--- config.mk ---
export PLATFORM = asap7
export DESIGN_NAME = conv_kxk_stream
export DESIGN_NICKNAME = d
export VERILOG_FILES = /design/src/rtl/conv_kxk_stream.sv
export SDC_FILE = /design/constraint.sdc
export NUM_CORES = 1
export LEC_CHECK = 0
export BUFFER_PORTS_ARGS = -buffer_cell BUFx2_ASAP7_75t_R
export CAP_MARGIN = 20
export CORE_ASPECT_RATIO = 1.5
export CORE_MARGIN = 1
export CORE_UTILIZATION = 35
export CORNER = BC
export DETAILED_ROUTE_END_ITERATION = 8
export PLACE_DENSITY_LB_ADDON = 0.08
export REMOVE_ABC_BUFFERS = 1
export SLEW_MARGIN = 5
export SYNTH_ARGS = -nofsm -noshare
export SYNTH_HDL_FRONTEND = slang
export SYNTH_SLANG_ARGS = --single-unit
export TNS_END_PERCENT = 30
--- constraint.sdc ---
# times in ps, capacitances in fF
create_clock -name clk -period 980 [get_ports clk]
set_input_delay 245 -clock clk [delete_from_list [all_inputs] [get_ports clk]]
set_output_delay 245 -clock clk [all_outputs]
set_load 0.5 [all_outputs]
--- src/rtl/conv_kxk_stream.sv ---
// Streaming KxK convolution MAC: accepts one window at a time, folds
// LANES taps per clock into the accumulator, then shifts, relus and saturates.
module conv_kxk_stream #(
   parameter int DATA_WIDTH = 8,
   parameter int ACC_WIDTH  = 32,
   parameter int OUT_WIDTH  = 32,
   parameter int K          = 3,
   parameter int LANES      = 1
) (
   input  logic                          clk,
   input  logic                          rst,
   input  logic                          in_valid,
   output logic                          in_ready,
   input  logic [K*K*DATA_WIDTH-1:0]     win_flat,
   input  logic [K*K*DATA_WIDTH-1:0]     wgt_flat,
   input  logic [ACC_WIDTH-1:0]          bias,
   input  logic [4:0]                    shift,
   input  logic                          relu_en,
   output logic                          out_valid,
   input  logic                          out_ready,
   output logic [OUT_WIDTH-1:0]          result
);

   localparam int N     = K * K;
   localparam int NB    = (N + LANES - 1) / LANES;
   localparam int BW    = (NB > 1) ? $clog2(NB) : 1;
   localparam int NBITS = N * DATA_WIDTH;
   localparam logic [BW-1:0] LAST = BW'(NB - 1);
   localparam logic signed [ACC_WIDTH-1:0] OMAX =
      {{(ACC_WIDTH-OUT_WIDTH+1){1'b0}}, {(OUT_WIDTH-1){1'b1}}};
   localparam logic signed [ACC_WIDTH-1:0] OMIN = ~OMAX;

   if (OUT_WIDTH > ACC_WIDTH || K < 1 || LANES < 1 || LANES > K * K)
   begin : g_param_err
      $error("conv_kxk_stream: illegal parameter combination");
   end

   typedef enum logic [1:0] {IDLE, RUN, OUT} state_t;

   state_t                        state_q, state_d;
   logic [BW-1:0]                 beat_q, beat_d;
   logic [NBITS-1:0]              win_q, win_d;
   logic [NBITS-1:0]              wgt_q, wgt_d;
   logic [4:0]                    shift_q, shift_d;
   logic                          relu_q, relu_d;
   logic signed [ACC_WIDTH-1:0]   acc_q, acc_d;
   logic [OUT_WIDTH-1:0]          res_q, res_d;
   logic                          vld_q, vld_d;

   logic                          accept;
   logic signed [ACC_WIDTH-1:0]   beat_sum, a_ext, w_ext;
   logic signed [ACC_WIDTH-1:0]   sum_fin, shifted, relued, clamped;
   int                            tap;

   assign in_ready  = (state_q == IDLE) | ((state_q == OUT) & out_ready);
   assign accept    = in_valid & in_ready;
   assign out_valid = vld_q;
   assign result    = res_q;

   // Taps past N in the last beat are simply skipped.
   always_comb begin
      beat_sum = '0;
      a_ext    = '0;
      w_ext    = '0;
      tap      = 0;
      for (int l = 0; l < LANES; l++) begin
         tap = int'(beat_q) * LANES + l;
         if (tap < N) begin
            a_ext = ACC_WIDTH'($signed(win_q[tap*DATA_WIDTH +: DATA_WIDTH]));
            w_ext = ACC_WIDTH'($signed(wgt_q[tap*DATA_WIDTH +: DATA_WIDTH]));
            beat_sum = beat_sum + a_ext * w_ext;
         end
      end
   end

   always_comb begin
      sum_fin = acc_q + beat_sum;
      shifted = sum_fin >>> shift_q;
      relued  = (relu_q && shifted[ACC_WIDTH-1]) ? '0 : shifted;
      if (relued > OMAX) begin
         clamped = OMAX;
      end else if (relued < OMIN) begin
         clamped = OMIN;
      end else begin
         clamped = relued;
      end
   end

   always_comb begin
      state_d = state_q;
      beat_d  = beat_q;
      win_d   = win_q;
      wgt_d   = wgt_q;
      shift_d = shift_q;
      relu_d  = relu_q;
      acc_d   = acc_q;
      res_d   = res_q;
      vld_d   = vld_q;
      unique case (state_q)
         IDLE: ;
         RUN: begin
            acc_d = sum_fin;
            if (beat_q == LAST) begin
               res_d   = clamped[OUT_WIDTH-1:0];
               vld_d   = 1'b1;
               state_d = OUT;
            end else begin
               beat_d = beat_q + BW'(1);
            end
         end
         OUT: begin
            if (out_ready) begin
               vld_d   = 1'b0;
               state_d = IDLE;
            end
         end
         default: state_d = IDLE;
      endcase
      // A new window overrides the OUT -> IDLE return.
      if (accept) begin
         win_d   = win_flat;
         wgt_d   = wgt_flat;
         shift_d = shift;
         relu_d  = relu_en;
         acc_d   = bias;
         beat_d  = '0;
         state_d = RUN;
      end
   end

   always_ff @(posedge clk or posedge rst) begin
      if (rst) begin
         state_q <= IDLE;
         beat_q  <= '0;
         win_q   <= '0;
         wgt_q   <= '0;
         shift_q <= '0;
         relu_q  <= 1'b0;
         acc_q   <= '0;
         res_q   <= '0;
         vld_q   <= 1'b0;
      end else begin
         state_q <= state_d;
         beat_q  <= beat_d;
         win_q   <= win_d;
         wgt_q   <= wgt_d;
         shift_q <= shift_d;
         relu_q  <= relu_d;
         acc_q   <= acc_d;
         res_q   <= res_d;
         vld_q   <= vld_d;
      end
   end

endmodule

--- asap7_excerpts/config.mk ---
# From asap7/config.mk (excerpt)
# A value set with ?= is a default, which the design's own settings replace.
export DONT_USE_CELLS          = *x1p*_ASAP7* *xp*_ASAP7*
export DONT_USE_CELLS          += SDF* ICG*
export IO_PLACER_H             ?= M4
export IO_PLACER_V             ?= M5
export MIN_ROUTING_LAYER       ?= M2
export MIN_CLK_ROUTING_LAYER   ?= M4
export MAX_ROUTING_LAYER       ?= M7
--- asap7_excerpts/tech.lef ---
# From asap7/lef/asap7_tech_1x_201209.lef (excerpt)
LAYER M1
  TYPE ROUTING ;
  DIRECTION VERTICAL ;
  PITCH 0.036 ;
  WIDTH 0.018 ;
END M1
LAYER M2
  TYPE ROUTING ;
  DIRECTION HORIZONTAL ;
  WIDTH 0.018 ;
  PITCH 0.045 0.036 ;
END M2
LAYER M3
  TYPE ROUTING ;
  DIRECTION VERTICAL ;
  PITCH 0.036 ;
  WIDTH 0.018 ;
END M3
LAYER M4
  TYPE ROUTING ;
  DIRECTION HORIZONTAL ;
  PITCH 0.048 ;
  WIDTH 0.024 ;
END M4
LAYER M5
  TYPE ROUTING ;
  DIRECTION VERTICAL ;
  PITCH 0.048 ;
  WIDTH 0.024 ;
END M5
LAYER M6
  TYPE ROUTING ;
  DIRECTION HORIZONTAL ;
  PITCH 0.064 ;
  WIDTH 0.032 ;
END M6
LAYER M7
  TYPE ROUTING ;
  DIRECTION VERTICAL ;
  PITCH 0.064 ;
  WIDTH 0.032 ;
  TYPE ROUTING ;
  DIRECTION VERTICAL ;
END M7
# From asap7/lef/asap7sc7p5t_28_R_1x_220121a.lef (excerpt)
SITE asap7sc7p5t
  CLASS CORE ;
  SIZE 0.054 BY 0.270 ;
END asap7sc7p5t
--- asap7_excerpts/setRC.tcl ---
# From asap7/setRC.tcl (excerpt)
# kohm/um and fF/um, for estimates until the routed wires are extracted.
set_layer_rc -layer M2 -resistance 4.62311E-02 -capacitance 1.84542E-01
set_layer_rc -layer M3 -resistance 3.63251E-02 -capacitance 1.53955E-01
set_layer_rc -layer M4 -resistance 2.03083E-02 -capacitance 1.89434E-01
set_layer_rc -layer M5 -resistance 1.93005E-02 -capacitance 1.71593E-01
set_layer_rc -layer M6 -resistance 1.18619E-02 -capacitance 1.76146E-01
set_layer_rc -layer M7 -resistance 1.25311E-02 -capacitance 1.47030E-01
set_wire_rc -signal -resistance 3.23151E-02 -capacitance 1.73323E-01
set_wire_rc -clock -resistance 5.13971E-02 -capacitance 1.44549E-01
--- asap7_excerpts/cells.lib ---
/* Excerpt of the cell library that the flow read, with its values unchanged. It holds, for a
   selection of cell families, the type with the most instances after synthesis of run 1. It also
   covers part of the worst setup path after layout of run 1. Some of that path's arcs have their
   delay table, in full. Where several tables fit an arc's edges, the slowest sets its delay; tables
   that set no delay on this path are left out. Further tables are examples, with their first few
   index points only. All files have the units and conditions of the first. Other cells, attributes
   and tables are omitted. */
/* asap7/lib/NLDM/asap7sc7p5t_OA_RVT_FF_nldm_211120.lib.gz */
library (asap7sc7p5t_OA_RVT_FF_nldm_211120) {
  delay_model : table_lookup;
  capacitive_load_unit (1,ff);
  leakage_power_unit : "1pW";
  time_unit : "1ps";
  voltage_unit : "1V";
  nom_temperature : 0;
  nom_voltage : 0.77;
  operating_conditions (PVT_0P77V_0C) {
    process : 1;
    temperature : 0;
    voltage : 0.77;
  }
  lu_table_template (delay_template_7x7_x1) {
    variable_1 : input_net_transition;
    variable_2 : total_output_net_capacitance;
  }
  cell (OA211x2_ASAP7_75t_R) {
    area : 0.11664;
    pin (Y) {
      direction : output;
      function : "(A1 * B * C) + (A2 * B * C)";
      max_capacitance : 92.16;
      timing () {
        related_pin : "C";
        timing_sense : positive_unate;
        timing_type : combinational;
        when : "(A1 * A2 * B)";
        cell_fall (delay_template_7x7_x1) {
          index_1 ("5, 10, 20, 40, 80, 160, 320");
          index_2 ("1.44, 2.88, 5.76, 11.52, 23.04, 46.08, 92.16");
          values ( \
            "27.1437, 30.0481, 34.6625, 42.3958, 56.3538, 83.3534, 137.074", \
            "28.6706, 31.5883, 36.2155, 43.9349, 57.895, 84.929, 138.605", \
            "31.9513, 34.8739, 39.486, 47.2416, 61.2327, 88.2592, 141.959", \
            "39.046, 41.9706, 46.5695, 54.2892, 68.2576, 95.2904, 148.977", \
            "51.105, 54.2167, 59.0118, 66.8086, 80.8461, 107.709, 161.442", \
            "68.6112, 72.0345, 77.2663, 85.5249, 99.8177, 126.838, 180.398", \
            "94.7547, 98.6063, 104.514, 113.382, 128.08, 155.176, 208.584" \
          );
        }
      }
    }
    pin (A1) {
      direction : input;
      capacitance : 0.541166;
    }
    pin (A2) {
      direction : input;
      capacitance : 0.570419;
    }
    pin (B) {
      direction : input;
      capacitance : 0.437017;
    }
    pin (C) {
      direction : input;
      capacitance : 0.447261;
    }
  }
  cell (OA21x2_ASAP7_75t_R) {
    area : 0.10206;
    leakage_power () {
      value : 118.393;
    }
    pin (Y) {
      direction : output;
      function : "(A1 * B) + (A2 * B)";
      max_capacitance : 92.16;
    }
    pin (A1) {
      direction : input;
      capacitance : 0.618357;
    }
    pin (A2) {
      direction : input;
      capacitance : 0.64849;
    }
    pin (B) {
      direction : input;
      capacitance : 0.636321;
    }
  }
}
/* asap7/lib/NLDM/asap7sc7p5t_SIMPLE_RVT_FF_nldm_211120.lib.gz */
library (asap7sc7p5t_SIMPLE_RVT_FF_nldm_250407) {
  lu_table_template (delay_template_7x7) {
    variable_1 : input_net_transition;
    variable_2 : total_output_net_capacitance;
  }
  cell (FAx1_ASAP7_75t_R) {
    area : 0.20412;
    pin (CON) {
      direction : output;
      function : "(!A * !B) + (!A * !CI) + (!B * !CI)";
      max_capacitance : 46.08;
      timing () {
        related_pin : "A";
        timing_sense : negative_unate;
        timing_type : combinational;
        when : "(!B * CI)";
        cell_fall (delay_template_7x7) {
          index_1 ("5, 10, 20, 40, 80, 160, 320");
          index_2 ("0.72, 1.44, 2.88, 5.76, 11.52, 23.04, 46.08");
          values ( \
            "11.2868, 14.2678, 20.1642, 31.8846, 55.2723, 101.961, 195.449", \
            "12.3864, 15.3753, 21.2833, 33.0175, 56.4085, 103.143, 196.633", \
            "14.2631, 17.4043, 23.3177, 35.0709, 58.4742, 105.228, 198.661", \
            "16.9753, 20.5431, 27.0434, 39.0475, 62.503, 109.279, 202.736", \
            "20.6857, 25.0048, 32.6845, 46.1267, 70.4982, 117.272, 210.781", \
            "25.0819, 30.6385, 40.4044, 56.6744, 84.2886, 133.316, 226.885", \
            "29.6008, 37.0411, 49.752, 70.578, 104.432, 160.376, 258.969" \
          );
        }
      }
    }
    pin (SN) {
      direction : output;
      function : "(A * B * !CI) + (A * !B * CI) + (!A * B * CI) + (!A * !B * !CI)";
      max_capacitance : 46.08;
    }
    pin (A) {
      direction : input;
      capacitance : 2.04328;
    }
    pin (B) {
      direction : input;
      capacitance : 2.24198;
    }
    pin (CI) {
      direction : input;
      capacitance : 1.65129;
    }
  }
  cell (NAND2x1_ASAP7_75t_R) {
    area : 0.08748;
    cell_leakage_power : 73.0228;
    leakage_power () {
      value : 73.0228;
    }
    pin (Y) {
      direction : output;
      function : "(!A) + (!B)";
      max_capacitance : 46.08;
    }
    pin (A) {
      direction : input;
      capacitance : 1.07898;
    }
    pin (B) {
      direction : input;
      capacitance : 1.08055;
    }
  }
  cell (OR3x1_ASAP7_75t_R) {
    area : 0.08748;
    pin (Y) {
      direction : output;
      function : "(A) + (B) + (C)";
      max_capacitance : 46.08;
      timing () {
        related_pin : "C";
        timing_sense : positive_unate;
        timing_type : combinational;
        cell_fall (delay_template_7x7) {
          index_1 ("5, 10, 20, 40, 80, 160, 320");
          index_2 ("0.72, 1.44, 2.88, 5.76, 11.52, 23.04, 46.08");
          values ( \
            "19.7481, 22.3152, 26.5745, 33.9556, 47.627, 74.3527, 127.546", \
            "20.6325, 23.1986, 27.4568, 34.8433, 48.5186, 75.2448, 128.466", \
            "22.3352, 24.8895, 29.1497, 36.5426, 50.231, 76.9363, 130.167", \
            "24.8863, 27.5249, 31.9081, 39.4055, 53.1461, 79.8719, 133.097", \
            "28.8688, 31.6153, 36.1276, 43.787, 57.6517, 84.5071, 137.781", \
            "35.5537, 38.5003, 43.2339, 51.0964, 65.1403, 92.0723, 145.468", \
            "46.9844, 50.262, 55.4162, 63.687, 78.1133, 105.19, 158.615" \
          );
        }
      }
    }
    pin (A) {
      direction : input;
      capacitance : 0.653695;
    }
    pin (B) {
      direction : input;
      capacitance : 0.613187;
    }
    pin (C) {
      direction : input;
      capacitance : 0.646268;
    }
  }
}
/* asap7/lib/NLDM/asap7sc7p5t_SEQ_RVT_FF_nldm_220123.lib */
library (asap7sc7p5t_SEQ_RVT_FF_nldm_220123) {
  power_lut_template (passive_power_template_7x1) {
    variable_1 : input_transition_time;
  }
  cell (DFFASRHQNx1_ASAP7_75t_R) {
    area : 0.37908;
    leakage_power () {
      value : 190.671;
    }
    pin (QN) {
      direction : output;
      function : "IQN";
      max_capacitance : 46.08;
    }
    pin (CLK) {
      direction : input;
      capacitance : 0.503152;
      internal_power () {
        when : "(!D * !RESETN * !SETN * !QN)";
        rise_power (passive_power_template_7x1) {
          index_1 ("5, 10, 20");
          values ( \
            "0.3345, 0.32966, 0.324972" \
          );
        }
      }
    }
    pin (D) {
      direction : input;
      capacitance : 0.623429;
    }
    pin (RESETN) {
      direction : input;
      capacitance : 0.802909;
    }
    pin (SETN) {
      direction : input;
      capacitance : 1.16446;
    }
    ff (IQN,IQNN) {
      clear : "!SETN";
      clocked_on : "CLK";
      next_state : "!D";
      preset : "!RESETN";
    }
  }
}
* Word level (Yosys, flattened, before mapping)
Index checks and enable logic that the tools add are counted.
Cells by class: $add $sub $neg 2, multiply operators 1, $lt $le $gt $ge 3, equal/unequal tests 9, shift operators 3, multiplexer cells 16, bitwise gates (word level) 3, reduce and logical (&&, ||, !) cells 8
Operators by type and width (count):
- $mux 32 | 6
- $shiftx 72x8->8 | 2
- $add 32x32->32 | 1
- $gt 32x32->1 const B | 1
- $lt 32x32->1 const B | 1
- $sshr 32x5->32 | 1
- $mul 8x8->16 | 1
- $mux 4 | 3
- $ne 2x2->1 const B | 4
- $mux 2 | 3
- $ne 3x3->1 const B | 2
- $pmux 2 s3 | 1
- $reduce_and 3->1 | 2
- $add 4x1->4 const B | 1
- $eq 4x4->1 const B | 1
- $lt 4x4->1 const B | 1
- $reduce_and 2->1 | 2
- $reduce_bool 2->1 | 2
- $and 1x1->1 | 2
- $eq 2x1->1 const B | 1
- $eq 2x2->1 const B | 1
- $logic_not 2->1 | 1
- $mux 1 | 2
- $pmux 1 s2 | 1
- 2 further kinds | 2
Word-level totals: flip-flop bits (word level) 221, output and inout bits 34

* Logic depth before layout (Yosys ltp)
Gate-level depths: netlist of run 1.
depth in word-level cells 10, depth in mapped cells 40, mapped depth without buffers 31

* Least setup slack after synthesis of run 1
OpenSTA, ideal clock, no wires.
kind register -> register, from reg beat_q[0], to reg res_q[17], in the netlist result[17], library setup time 15.6 ps, arrival 1004.1 ps, data required time 964.4 ps, path slack -39.7 ps, cell stages (with the launch flop) 36, clock period less this slack 1019.7 ps, path through DFFASRHQNx1 > BUFx6f > BUFx3 > BUFx3 > BUFx2 > BUFx2 > NAND2x1 > OA211x2 > OR3x1 > AO32x1 > BUFx2 > NAND2x1 > FAx1 > INVx1 > FAx1 > FAx1 > INVx1 > FAx1 > AO221x1 > OA21x2 > OA21x2 > XNOR2x2 > OR2x2 > AO32x1 > MAJx2 > OA31x2 > OA33x2 > OR3x1 > BUFx6f > OR5x1 > AND5x2 > AO221x1 > OA221x2 > OA211x2 > OA211x2 > OAI22x1
Between the ends: cells in the longest elaborated chain, start to end 10, elaborated cells on any way between the ends 15, classes of those cells add/sub (1); mul (1); order compare (3); eq/ne (1); shift (3); mux (4); reduce/logical (2)
Ends and longest elaborated chain:
- start, declared | line 41 | logic [BW-1:0] beat_q, beat_d;
- start signal, assigned | line 144 | beat_q <= beat_d;
- $shiftx 72x8->8 (on tied branches) | line 69, 70
- $mul 8x8->16 | line 71 | beat_sum = beat_sum + a_ext * w_ext;
- $mux 32 | line 68 | if (tap < N) begin
- $add 32x32->32 | line 77 | sum_fin = acc_q + beat_sum;
- $sshr 32x5->32 | line 78 | shifted = sum_fin >>> shift_q;
- $logic_and 1x1->1 | line 79 | relued = (relu_q && shifted[ACC_WIDTH-1]) ? '0 : shifted;
- $mux 32 | line 79
- $lt 32x32->1 | line 82 | end else if (relued < OMIN) begin
- $mux 32 | line 82
- $mux 32 | line 80 | if (relued > OMAX) begin
- end signal, assigned | line 150 | res_q <= res_d;
- end, declared | line 47 | logic [OUT_WIDTH-1:0] res_q, res_d;
Several ways; a longest one is shown, not always the timed one. A chain may end at the register's enable or synchronous reset.

* Worst setup path after layout of run 1
from reg beat_q[1], to reg res_q[17], in the netlist result[17]
The elaborated chain is that of the path after synthesis.

* Cells and area after synthesis of run 1, for the excerpt's cell types
Cells by type:
- DFFASRHQNx1 | count 221, area 83.777 um2
- OA21x2 | count 214, area 21.841 um2
- NAND2x1 | count 211, area 18.458 um2
- OA211x2 | count 76, area 8.865 um2
- OR3x1 | count 57, area 4.986 um2
- FAx1 | count 52, area 10.614 um2
- types not in the excerpt (46) | count 1191, area 116.932 um2
- all cells | count 2022, area 265.473 um2

* Worst setup path after layout of run 1, arc by arc
With extracted wires. A load is pins plus wire; the timer also models wire resistance, so a delay can differ from the table's value at that load.
Start of the path: kind register -> register, clock arrival at the launching flip-flop 65.3 ps
Arc by arc:
- DFFASRHQNx1 | arc CLK->QN, edge in and out rise->rise, wire delay to the input 0.0 ps, slew at the input 13.1 ps, load 2.92 fF, cell delay 48.7 ps
- INVx1 | arc A->Y, edge in and out rise->fall, wire delay to the input 0.1 ps, slew at the input 27.8 ps, load 3.71 fF, cell delay 18.1 ps
- BUFx6f | arc A->Y, edge in and out fall->fall, wire delay to the input 0.2 ps, slew at the input 24.7 ps, load 17.17 fF, cell delay 19.8 ps
- OA211x2 | arc B->Y, edge in and out fall->fall, wire delay to the input 12.9 ps, slew at the input 44.1 ps, load 0.84 fF, cell delay 37.2 ps
- OR3x1 | arc C->Y, edge in and out fall->fall, wire delay to the input 0.1 ps, slew at the input 9.8 ps, load 0.78 fF, cell delay 20.8 ps
- AO32x2 | arc A2->Y, edge in and out fall->fall, wire delay to the input 0.1 ps, slew at the input 9.6 ps, load 9.49 fF, cell delay 37.5 ps
- NAND2x1 | arc A->Y, edge in and out fall->rise, wire delay to the input 2.3 ps, slew at the input 34.0 ps, load 2.38 fF, cell delay 21.2 ps
- FAx1 | arc B->CON, edge in and out rise->fall, wire delay to the input 0.3 ps, slew at the input 24.7 ps, load 2.35 fF, cell delay 24.6 ps
- FAx1 | arc CON->SN, edge in and out fall->rise, wire delay to the input 0.0 ps, slew at the input 33.1 ps, load 1.91 fF, cell delay 21.5 ps
- XNOR2x2 | arc A->Y, edge in and out rise->fall, wire delay to the input 0.1 ps, slew at the input 45.3 ps, load 2.32 fF, cell delay 33.6 ps
- XOR2x2 | arc B->Y, edge in and out fall->rise, wire delay to the input 0.2 ps, slew at the input 11.6 ps, load 2.08 fF, cell delay 27.0 ps
- FAx1 | arc A->CON, edge in and out rise->fall, wire delay to the input 0.1 ps, slew at the input 11.4 ps, load 5.24 fF, cell delay 30.4 ps
- (+12 left out)
- AO32x1 | arc A1->Y, edge in and out fall->fall, wire delay to the input 0.1 ps, slew at the input 10.2 ps, load 2.48 fF, cell delay 25.4 ps
- MAJx2 | arc C->Y, edge in and out fall->fall, wire delay to the input 0.3 ps, slew at the input 17.4 ps, load 1.07 fF, cell delay 22.0 ps
- OA31x2 | arc B1->Y, edge in and out fall->fall, wire delay to the input 0.1 ps, slew at the input 8.6 ps, load 3.96 fF, cell delay 24.5 ps
- OA33x2 | arc B1->Y, edge in and out fall->fall, wire delay to the input 0.8 ps, slew at the input 17.1 ps, load 0.78 fF, cell delay 26.5 ps
- OR3x1 | arc C->Y, edge in and out fall->fall, wire delay to the input 0.1 ps, slew at the input 10.4 ps, load 5.96 fF, cell delay 34.8 ps
- OR5x1 | arc C->Y, edge in and out fall->fall, wire delay to the input 1.2 ps, slew at the input 35.7 ps, load 1.19 fF, cell delay 37.1 ps
- AND5x2 | arc A->Y, edge in and out fall->fall, wire delay to the input 0.1 ps, slew at the input 14.3 ps, load 4.86 fF, cell delay 22.0 ps
- AO221x1 | arc A2->Y, edge in and out fall->fall, wire delay to the input 0.6 ps, slew at the input 17.2 ps, load 2.45 fF, cell delay 28.8 ps
- OA221x2 | arc A1->Y, edge in and out fall->fall, wire delay to the input 0.3 ps, slew at the input 19.1 ps, load 1.04 fF, cell delay 28.7 ps
- OA211x2 | arc C->Y, edge in and out fall->fall, wire delay to the input 0.1 ps, slew at the input 9.0 ps, load 4.25 fF, cell delay 33.3 ps
- OA211x2 | arc A2->Y, edge in and out fall->fall, wire delay to the input 0.2 ps, slew at the input 19.0 ps, load 1.30 fF, cell delay 26.0 ps
- OAI22x1 | arc B2->Y, edge in and out fall->rise, wire delay to the input 0.1 ps, slew at the input 14.1 ps, load 0.69 fF, cell delay 11.6 ps
End of the path: arrival 997.3 ps, data required time 1027.2 ps, path slack 29.9 ps

==> impl_metrics.env, run 1 <==
export IMPL_outcome="finished clean"
export IMPL_r2r_end="result[17]$_DFFE_PP0P_"
export IMPL_hold_viol=0
export IMPL_synth_commonest_cells="DFFASRHQNx1, OA21x2, NAND2x1"
export IMPL_row_count=124
export IMPL_crit_start="beat_q[1]$_DFFE_PP0P_"
export IMPL_ios=220
export IMPL_busiest_layer="M3"
export IMPL_regToRegSetupSlack_ps=30
export IMPL_final_cell_count_no_fill=2645
export IMPL_grt_use_m2_pct=20.3
export IMPL_endpoint_kind="flop"
export IMPL_numCtsBuffers=14
export IMPL_place_congestion=0.581
export IMPL_die_w_um=24.5
export IMPL_relSlewSlack_pct=22.3
export IMPL_layout_drive_gt1_share_pct=40.9
export IMPL_die_area_sq_um=875
export IMPL_clk_latency_ps=66
export IMPL_use_m3_pct=22.8
export IMPL_synth_top_area_share_pct=31.6
export IMPL_drtIter0Drc=469
export IMPL_synth_warnings=1
export IMPL_multi_input_area_sq_um=161
export IMPL_cp_top_family="adder cells"
export IMPL_yosysTopAreaCell="DFFASRHQNx1"
export IMPL_fmax_mhz=1050
export IMPL_synth_comb_area_leader="compound AO/OA/AOI/OAI gates"
export IMPL_hp_start="result[12]$_DFFE_PP0P_"
export IMPL_grt_max_degree=112
export IMPL_cp_arrival_ps=997
export IMPL_yosysMostFrequentCell="DFFASRHQNx1"
export IMPL_firstDrtPassIters=4
export IMPL_post_drt_wl_per_cell_um=2.71
export IMPL_worstPathRequired_ps=1027
export IMPL_ys_types=52
export IMPL_setup_violations=0
export IMPL_path_clk_slew_ps=13
export IMPL_synth_seq_cells=221
export IMPL_hpwlAfterDp_mm=5.60
export IMPL_crit_fanout=24
export IMPL_synth_compound_area_share_pct=26.7
export IMPL_hold_end="result[12]$_DFFE_PP0P_"
export IMPL_cts_root_buf="BUFx8"
export IMPL_first_global_vias=18300
export IMPL_ys_top_cells_by_area="DFFASRHQNx1, OA21x2, NAND2x1, XNOR2x2, FAx1"
export IMPL_wl_m3_mm=3.97
export IMPL_synthesis_area_sq_um=265
export IMPL_syn_inst=2022
export IMPL_dp_cells=2609
export IMPL_fillers=3915
export IMPL_finalClockSkew_ps=6.58
export IMPL_syn_area_per_cell_sq_um=0.131
export IMPL_synthXorXnorAreaFrac_pct=5.03
export IMPL_synth_ff_type="DFFASRHQNx1"
export IMPL_synth_adder_area_share_pct=5.14
export IMPL_routed_wl_mm=7.18
export IMPL_cts_tree="built"
export IMPL_path_class="flop to flop"
export IMPL_synth_simple_gate_area_share_pct=23.6
export IMPL_m4_usage_pct=1.68
export IMPL_clk_path_buf_depth=3
export IMPL_seq_area_frac_synth_pct=31.6
export IMPL_min_path_cells=1
export IMPL_r2r_start="beat_q[1]$_DFFE_PP0P_"
export IMPL_setup_worst_path_start_class="flop"
export IMPL_vias=19500
export IMPL_slowest_delay_ps=50
export IMPL_grt_pass1_wl_mm=10.7
export IMPL_async_reset_ff_share_pct=100
export IMPL_h_tree_depth=1
export IMPL_routed_wl_m4_um=387
export IMPL_ant_nets=0
export IMPL_numPortBuffers=219
export IMPL_max_cap_viol_count=0
export IMPL_grt_usage_pct=9.80
export IMPL_area_growth_pct=12.5
export IMPL_worst_pin_slew_ps=249
export IMPL_antenna_cells=0
export IMPL_core_area_sq_um=750
export IMPL_rsz0062_at_grt="false"
export IMPL_fin_nets=2628
export IMPL_min_path_type="flop to flop"
export IMPL_hold_buffers=0
export IMPL_drc=0
export IMPL_final_period_utilization_pct=96.9
export IMPL_finalCriticalPeriod_ps=950
export IMPL_via_per_inst=7.39
export IMPL_finalMaxSlewViolations=0
export IMPL_reg2reg_depth=32
export IMPL_crit_slowest_cell="FAx1"
export IMPL_seqCellArea_sq_um=83.8
export IMPL_cp_num_buf_inv=5
export IMPL_clkSinkCount=221
export IMPL_wl_m2_mm=2.58
export IMPL_overflow=0
export IMPL_start_util_pct=35.4
export IMPL_die_y_um=35.7
layout by cell type (no fill, tap or decap), types with 52 or more instances in the layout:
master,n
AND2x2,115
AND3x1,52
AO21x1,95
AO221x1,52
BUFx2,220
BUFx3,54
DFFASRHQNx1,221
FAx1,52
INVx1,203
NAND2x1,210
NOR2x1,57
OA211x2,76
OA21x2,214
OR2x2,108
OR3x1,57
TIEHIx1,221
XNOR2x2,68
through the flow:
step           hold WS [ps]  util [%]  instance area (sq um)  setup slack [ps]  TNS, ps
6_report               38.9      39.8                    299              29.9        0
5_1_grt                39.6      39.8                    299              1.10        0
4_1_cts                39.0      39.6                    297              5.07        0
3_5_place_dp           38.8      38.9                    292           -0.0482  -0.0482
3_3_place_gp           38.4      38.9                    292              11.1        0
2_1_floorplan          36.8         -                    263              -314   -12296
kinds of logic (layout without fill, tap and decap cells):
| kind of cell | Yosys count | after routing |
|---|---|---|
| AO/OA/AOI/OAI | 597 | 597 |
| XOR/XNOR | 83 | 83 |
| adder cells (fa/ha/maj) | 75 | 75 |
| buffers and inverters | 361 | 516 |
| flip-flops | 221 | 221 |
| other | 1 | 221 |
| AND/OR/NAND/NOR | 684 | 684 |
how the worst max path moves through the flow:
| stage | to | cells after the start |
|---|---|---|
| 2_1_floorplan | result[25]$_DFFE_PP0P_ | 24 |
| 3_3_place_gp | result[17]$_DFFE_PP0P_ | 32 |
| 3_5_place_dp | result[17]$_DFFE_PP0P_ | 30 |
| 4_1_cts | result[17]$_DFFE_PP0P_ | 31 |
| 5_1_grt | result[17]$_DFFE_PP0P_ | 32 |
| 6_report | result[17]$_DFFE_PP0P_ | 32 |
sequential cells by signal, indices dropped and copies added (netlist names):
register and cells:
relu_q 1, wgt_q 72, state_q 2, shift_q 5, result 32, acc_q 32, out_valid 1, beat_q 4
win_q 72
routing by layer:
layer  vias up  share of wire [%]
M4         142                5.4
M1        7346                  -
M3         787                 55
M7           -                  0
M5           0                3.3
M6           0                  0
M2       11300                 36
layout make-up:
type,count,area share [%]
Clock buffer,17,1.55
Clock inverter,6,0.322
Sequential cell,221,28.1
Tie cell,221,3.24
Multi-Input combinational cell,1439,53.8
Timing Repair Buffer,285,7.57
Tap cell,248,2.42
Inverter,208,3.08
repair_timing:
| action | in CTS | in global routing |
|---|---|---|
| setup endpoints to repair | 2 | 31 |
| pin swaps | 2 | 10 |
| cloned | 0 | 0 |
| setup buffers | 3 | 9 |
| gates resized for setup | 0 | 2 |
Power of run 1 is left out: the tool's default activity adds up to more than one toggle a clock period on the data nets, which glitch-free logic cannot reach.
==> run 2: changes to the inputs <==
--- a/config.mk
+++ b/config.mk
@@ -5,6 +5,7 @@
 export SDC_FILE = /design/constraint.sdc
 export NUM_CORES = 1
 export LEC_CHECK = 0
+export ABC_AREA = 1
 export BUFFER_PORTS_ARGS = -buffer_cell BUFx2_ASAP7_75t_R
 export CAP_MARGIN = 20
 export CORE_ASPECT_RATIO = 1.5
==> run 2 against run 1 <==
Synthesized cell count up 7.8%; critical path depth up 6; clock skew up 1.5 ps; routed wire length up 0.22%; setup slack better by 8.7 ps; cell count up 6.2%; count of clock-buffer cells in the layout up 2; sequential cell count unchanged; register-to-register slack better by 9 ps; first-iteration DRC count down 1.9%; critical endpoint is now result[6]$_DFFE_PP0P_; largest cell class unchanged.
==> impl_metrics.env, run 2 <==
export IMPL_r2r_end="result[6]$_DFFE_PP0P_"
export IMPL_cp_num_buf_inv=6
export IMPL_antenna_cells=0
export IMPL_cp_arrival_ps=989
export IMPL_path_class="flop to flop"
export IMPL_ys_types=36
export IMPL_grt_usage_pct=9.55
export IMPL_hold_end="out_valid$_DFFE_PP0P_"
export IMPL_finalMaxSlewViolations=0
export IMPL_ios=220
export IMPL_most_common_layout_cells="AO21x1, NOR2x1, INVx1"
export IMPL_drc=0
export IMPL_seqCellArea_sq_um=83.8
export IMPL_regToRegSetupSlack_ps=39
export IMPL_via_per_inst=7.09
export IMPL_yosysMostFrequentCell="AO21x1"
export IMPL_core_area_sq_um=777
export IMPL_firstDrtPassIters=4
export IMPL_hp_start="out_valid$_DFFE_PP0P_"
export IMPL_finalClockSkew_ps=8.13
export IMPL_clkSinkCount=221
export IMPL_drtIter0Drc=460
export IMPL_seq_area_frac_synth_pct=30.5
export IMPL_slowest_delay_ps=49
export IMPL_die_w_um=24.9
export IMPL_relSlewSlack_pct=7.31
export IMPL_final_period_utilization_pct=96.1
export IMPL_overflow=0
export IMPL_min_path_type="flop to flop"
export IMPL_synth_top_area_share_pct=30.5
export IMPL_cp_top_family="compound AO/OA/AOI/OAI gates"
export IMPL_hold_viol=0
export IMPL_row_count=126
export IMPL_first_global_vias=18900
export IMPL_routed_wl_mm=7.19
export IMPL_area_growth_pct=11.8
export IMPL_max_cap_viol_count=0
export IMPL_crit_slowest_cell="DFFASRHQNx1"
export IMPL_numCtsBuffers=14
export IMPL_outcome="finished clean"
export IMPL_vias=19900
export IMPL_worstPathRequired_ps=1028
export IMPL_grt_pass1_wl_mm=10.9
export IMPL_endpoint_kind="flop"
export IMPL_crit_fanout=24
export IMPL_h_tree_depth=1
export IMPL_grt_max_degree=120
export IMPL_top_regs="wgt_q x72, win_q x72"
export IMPL_setup_worst_path_start_class="flop"
export IMPL_cts_tree="built"
export IMPL_die_area_sq_um=903
export IMPL_post_drt_wl_per_cell_um=2.56
export IMPL_syn_area_per_cell_sq_um=0.126
export IMPL_finalCriticalPeriod_ps=941
export IMPL_rsz0062_at_grt="false"
export IMPL_layout_commonest_cell="AO21x1"
export IMPL_final_cell_count_no_fill=2809
export IMPL_clk_path_buf_depth=3
export IMPL_ant_nets=0
export IMPL_fin_nets=2789
export IMPL_numPortBuffers=219
export IMPL_path_common_cell="OAI21x1"
export IMPL_layout_drive_gt1_share_pct=19.3
export IMPL_path_clk_slew_ps=15
export IMPL_place_congestion=0.576
export IMPL_synth_warnings=1
export IMPL_hpwlAfterDp_mm=5.62
export IMPL_synth_commonest_cells="AO21x1, NOR2x1, INVx1"
export IMPL_worst_pin_slew_ps=297
export IMPL_min_path_cells=1
export IMPL_die_y_um=36.3
export IMPL_reg2reg_depth=38
export IMPL_synth_seq_cells=221
export IMPL_multi_input_area_sq_um=169
export IMPL_clk_latency_ps=69
export IMPL_start_util_pct=35.4
export IMPL_ys_top_cells_by_area="DFFASRHQNx1, AO21x1, OAI21x1, AOI21x1, NOR2x1"
export IMPL_syn_inst=2180
export IMPL_synthesis_area_sq_um=275
export IMPL_async_reset_ff_share_pct=100
export IMPL_hold_buffers=0
export IMPL_synth_ff_type="DFFASRHQNx1"
export IMPL_fillers=4080
export IMPL_dp_cells=2783
export IMPL_r2r_start="beat_q[0]$_DFFE_PP0P_"
export IMPL_cts_root_buf="BUFx8"
export IMPL_yosysTopAreaCell="DFFASRHQNx1"
export IMPL_setup_violations=0
export IMPL_fmax_mhz=1060
[run 2: worst register-to-register path, delay by kind of cell, from the launching register on]
family | cells | stage delay (ps)
simple gates | 12 | 242
flops | 1 | 49
buf+inv | 6 | 166
fa+ha+maj | 4 | 136
xor+xnor | 2 | 82
compound gates | 14 | 250
[run 2: per-stage QoR]
step / TNS (ps) / area (sq um) / util, % / worst slack, ps / hold WS (ps)
after global routing: 0 / 307 / 39.5 / 8.24 / 39.5
final: 0 / 307 / 39.5 / 38.6 / 38.7
after global placement: -265 / 301 / 38.7 / -14.4 / 38.7
after detailed placement: -454 / 301 / 38.7 / -21.0 / 38.8
after CTS: 0 / 307 / 39.5 / 31.8 / 39.0
after floorplan: -11720 / 273 / - / -287 / 37.1
[run 2: layout make-up]
| type | instances | share of cell area, % |
|---|---|---|
| clock inverters | 3 | 0.161 |
| multi-input cells | 1577 | 55.0 |
| clock buffers | 19 | 1.60 |
| tie cells | 221 | 3.15 |
| flip-flops and latches | 221 | 27.3 |
| well taps | 252 | 2.39 |
| repair buffers | 264 | 6.75 |
| inverters | 252 | 3.65 |
[run 2: timing repair]
item / CTS / global route
gates cloned: 0 / 0
endpoints found under the setup margin: 30 / 29
setup buffers: 1 / 2
gates resized for setup: 0 / 1
pin swaps: 1 / 1
[run 2: worst max path at each step]
stage / from / endpoint / slack (ps) / cells after the start
3_5_place_dp: beat_q[0]$_DFFE_PP0P_ / result[24]$_DFFE_PP0P_ / -21 / 34
6_report: beat_q[0]$_DFFE_PP0P_ / result[6]$_DFFE_PP0P_ / 39 / 38
5_1_grt: beat_q[0]$_DFFE_PP0P_ / result[5]$_DFFE_PP0P_ / 8 / 38
4_1_cts: beat_q[0]$_DFFE_PP0P_ / result[24]$_DFFE_PP0P_ / 32 / 33
3_3_place_gp: beat_q[0]$_DFFE_PP0P_ / result[24]$_DFFE_PP0P_ / -14 / 34
2_1_floorplan: beat_q[0]$_DFFE_PP0P_ / result[16]$_DFFE_PP0P_ / -287 / 32
[run 2: kinds of logic (layout without fill, tap and decap cells)]
logic type / count (synthesis) / count (layout) / share of synthesized area [%]
compound gates: 801 / 801 / 30.8
simple gates: 652 / 652 / 22.6
buf+inv: 381 / 538 / 8.04
flops: 221 / 221 / 30.5
xor+xnor: 68 / 68 / 3.97
fa+ha+maj: 56 / 56 / 4.05
other cells: 1 / 221 / 0.0159
[run 2: per-layer routing]
layer | wire length, um | track usage (%) | up-vias
M7 | 0 | 0 | -
M2 | 2500 | 19.2 | 11400
M1 | - | - | 7605
M4 | 380 | 1.60 | 124
M6 | 0 | 0 | 0
M3 | 4100 | 23.0 | 738
M5 | 207 | 1.88 | 2
Power of run 2 is left out for the same reason.
==> run 3: changes to the inputs <==
--- a/config.mk
+++ b/config.mk
@@ -10,12 +10,12 @@
 export CAP_MARGIN = 20
 export CORE_ASPECT_RATIO = 1.5
 export CORE_MARGIN = 1
-export CORE_UTILIZATION = 35
+export CORE_UTILIZATION = 55
 export CORNER = BC
 export DETAILED_ROUTE_END_ITERATION = 8
 export PLACE_DENSITY_LB_ADDON = 0.08
 export REMOVE_ABC_BUFFERS = 1
-export SLEW_MARGIN = 5
+export SLEW_MARGIN = 30
 export SYNTH_ARGS = -nofsm -noshare
 export SYNTH_HDL_FRONTEND = slang
 export SYNTH_SLANG_ARGS = --single-unit
==> run 3 against run 2 <==
Critical path depth unchanged; maximum frequency fell by 0.82%; critical endpoint is now result[20]$_DFFE_PP0P_; count of clock-buffer cells in the layout is 5 lower; critical path type unchanged; core utilization is 22 points higher.
==> impl_metrics.env, run 3 (synthesized netlist as in run 2, its figures left out) <==
export IMPL_path_clk_slew_ps=15
export IMPL_grt_pass1_wl_mm=9.92
export IMPL_layout_drive_gt1_share_pct=19.4
export IMPL_placed_area_sq_um=300
export IMPL_hp_start="out_valid$_DFFE_PP0P_"
export IMPL_m4_usage_pct=2.27
export IMPL_clk_path_buf_depth=3
export IMPL_setup_tns_ps=0
export IMPL_r2r_start="beat_q[0]$_DFFE_PP0P_"
export IMPL_clkSinkCount=221
export IMPL_grt_usage_pct=12.9
export IMPL_path_class="flop to flop"
export IMPL_drtIter0Drc=401
export IMPL_hpwlAfterDp_mm=4.97
export IMPL_row_count=101
export IMPL_numCtsBuffers=13
export IMPL_first_global_vias=19200
export IMPL_final_period_utilization_pct=96.9
export IMPL_hold_viol=0
export IMPL_crit_slowest_cell="DFFASRHQNx1"
export IMPL_worst_pin_slew_ps=275
export IMPL_grt_max_degree=125
export IMPL_final_area_sq_um=306
export IMPL_die_w_um=20.2
export IMPL_worstPathRequired_ps=1027
export IMPL_post_drt_wl_per_cell_um=2.31
export IMPL_fin_nets=2794
export IMPL_cp_arrival_ps=997
export IMPL_routed_wl_mm=6.38
export IMPL_setup_worst_path_start_class="flop"
export IMPL_cts_tree="built"
export IMPL_die_y_um=29.4
export IMPL_antenna_cells=0
export IMPL_finalMaxSlewViolations=0
export IMPL_numPortBuffers=219
export IMPL_clk_latency_ps=65
export IMPL_use_m3_pct=30.8
export IMPL_ant_nets=0
export IMPL_layout_commonest_cell="AO21x1"
export IMPL_finalClockSkew_ps=7.21
export IMPL_min_path_type="flop to flop"
export IMPL_overflow=0
export IMPL_min_path_cells=1
export IMPL_busiest_layer="M3"
export IMPL_firstDrtPassIters=4
export IMPL_place_congestion=0.603
export IMPL_slowest_delay_ps=52
export IMPL_setup_violations=0
export IMPL_rsz0062_at_grt="false"
export IMPL_vias=20200
export IMPL_crit_fanout=42
export IMPL_drc=0
export IMPL_ios=220
export IMPL_die_area_sq_um=595
export IMPL_crit_start="beat_q[0]$_DFFE_PP0P_"
export IMPL_grt_use_m2_pct=25.9
export IMPL_top_regs="wgt_q x72, win_q x72"
export IMPL_via_per_inst=7.30
export IMPL_core_area_sq_um=496
export IMPL_finalCriticalPeriod_ps=949
export IMPL_holdWs_ps=38.4
export IMPL_relSlewSlack_pct=14.2
export IMPL_fmax_mhz=1050
export IMPL_endpoint_kind="flop"
export IMPL_reg2reg_depth=38
export IMPL_h_tree_depth=1
export IMPL_start_util_pct=55.4
export IMPL_max_cap_viol_count=0
export IMPL_most_common_layout_cells="AO21x1, NOR2x1, INVx1, DFFASRHQNx1, TIEHIx1"
export IMPL_outcome="finished clean"
export IMPL_cts_root_buf="BUFx8"
export IMPL_area_growth_pct=11.5
[run 3: cell count changes in the layout (fill, tap and decap cells not counted), sizes merged]
cell	previous run	this run
NOR2	264	265
INV	254	258
[run 3: routing by layer]
metal  part of all wire [%]  wire, um
M7                        0         0
M6                        0         0
M5                      3.6       232
M4                      8.4       538
M3                       57      3630
M2                       31      1980
[run 3: final cells by class]
class / count / area [sq um]
fillers: 2910 / 190
multi-input cells: 1578 / 169
flip-flops and latches: 221 / 83.8
repair buffers: 269 / 21.8
inverters: 252 / 11.2
tie cells: 221 / 9.67
well taps: 202 / 5.89
clock buffers: 14 / 3.97
clock inverters: 7 / 0.875
[run 3: worst paths after layout]
kind / to / slack [ps]
min in group asynchronous: win_q[47]$_DFFE_PP0P_ / 202
max: result[20]$_DFFE_PP0P_ / 31
max in group asynchronous: win_q[48]$_DFFE_PP0P_ / 618
min reg2reg: out_valid$_DFFE_PP0P_ / 38
max reg2reg: result[20]$_DFFE_PP0P_ / 31
min: out_valid$_DFFE_PP0P_ / 38
[run 3: what timing repair did]
action / 4_1_cts / 5_1_grt
pin swaps: 1 / 1
cloned: 0 / 1
gates resized for setup: 0 / 2
setup buffers: 1 / 2
setup endpoints to repair: 31 / 31
hold buffers: 0 / 0
[run 3: metrics by stage]
step | std cells | util (%) | worst slack, ps
4_1_cts | 2755 | 61.4 | 8.12
6_report | 2764 | 61.7 | 30.8
3_5_place_dp | 2733 | 60.4 | -39.0
2_1_floorplan | 2271 | - | -287
5_1_grt | 2764 | 61.7 | 2.89
3_3_place_gp | 2731 | 60.3 | -22.4
[run 3: critical path, delay by kind of cell (launching register included)]
kind	cells	cell delay [ps]
AOI/OAI and AO/OA	15	258
and+or+nand+nor	11	237
buffers and inverters	6	146
adders and majority gates	4	134
xor gates and xnor gates	2	63
DFF	1	52
Power of run 3 is left out for the same reason.
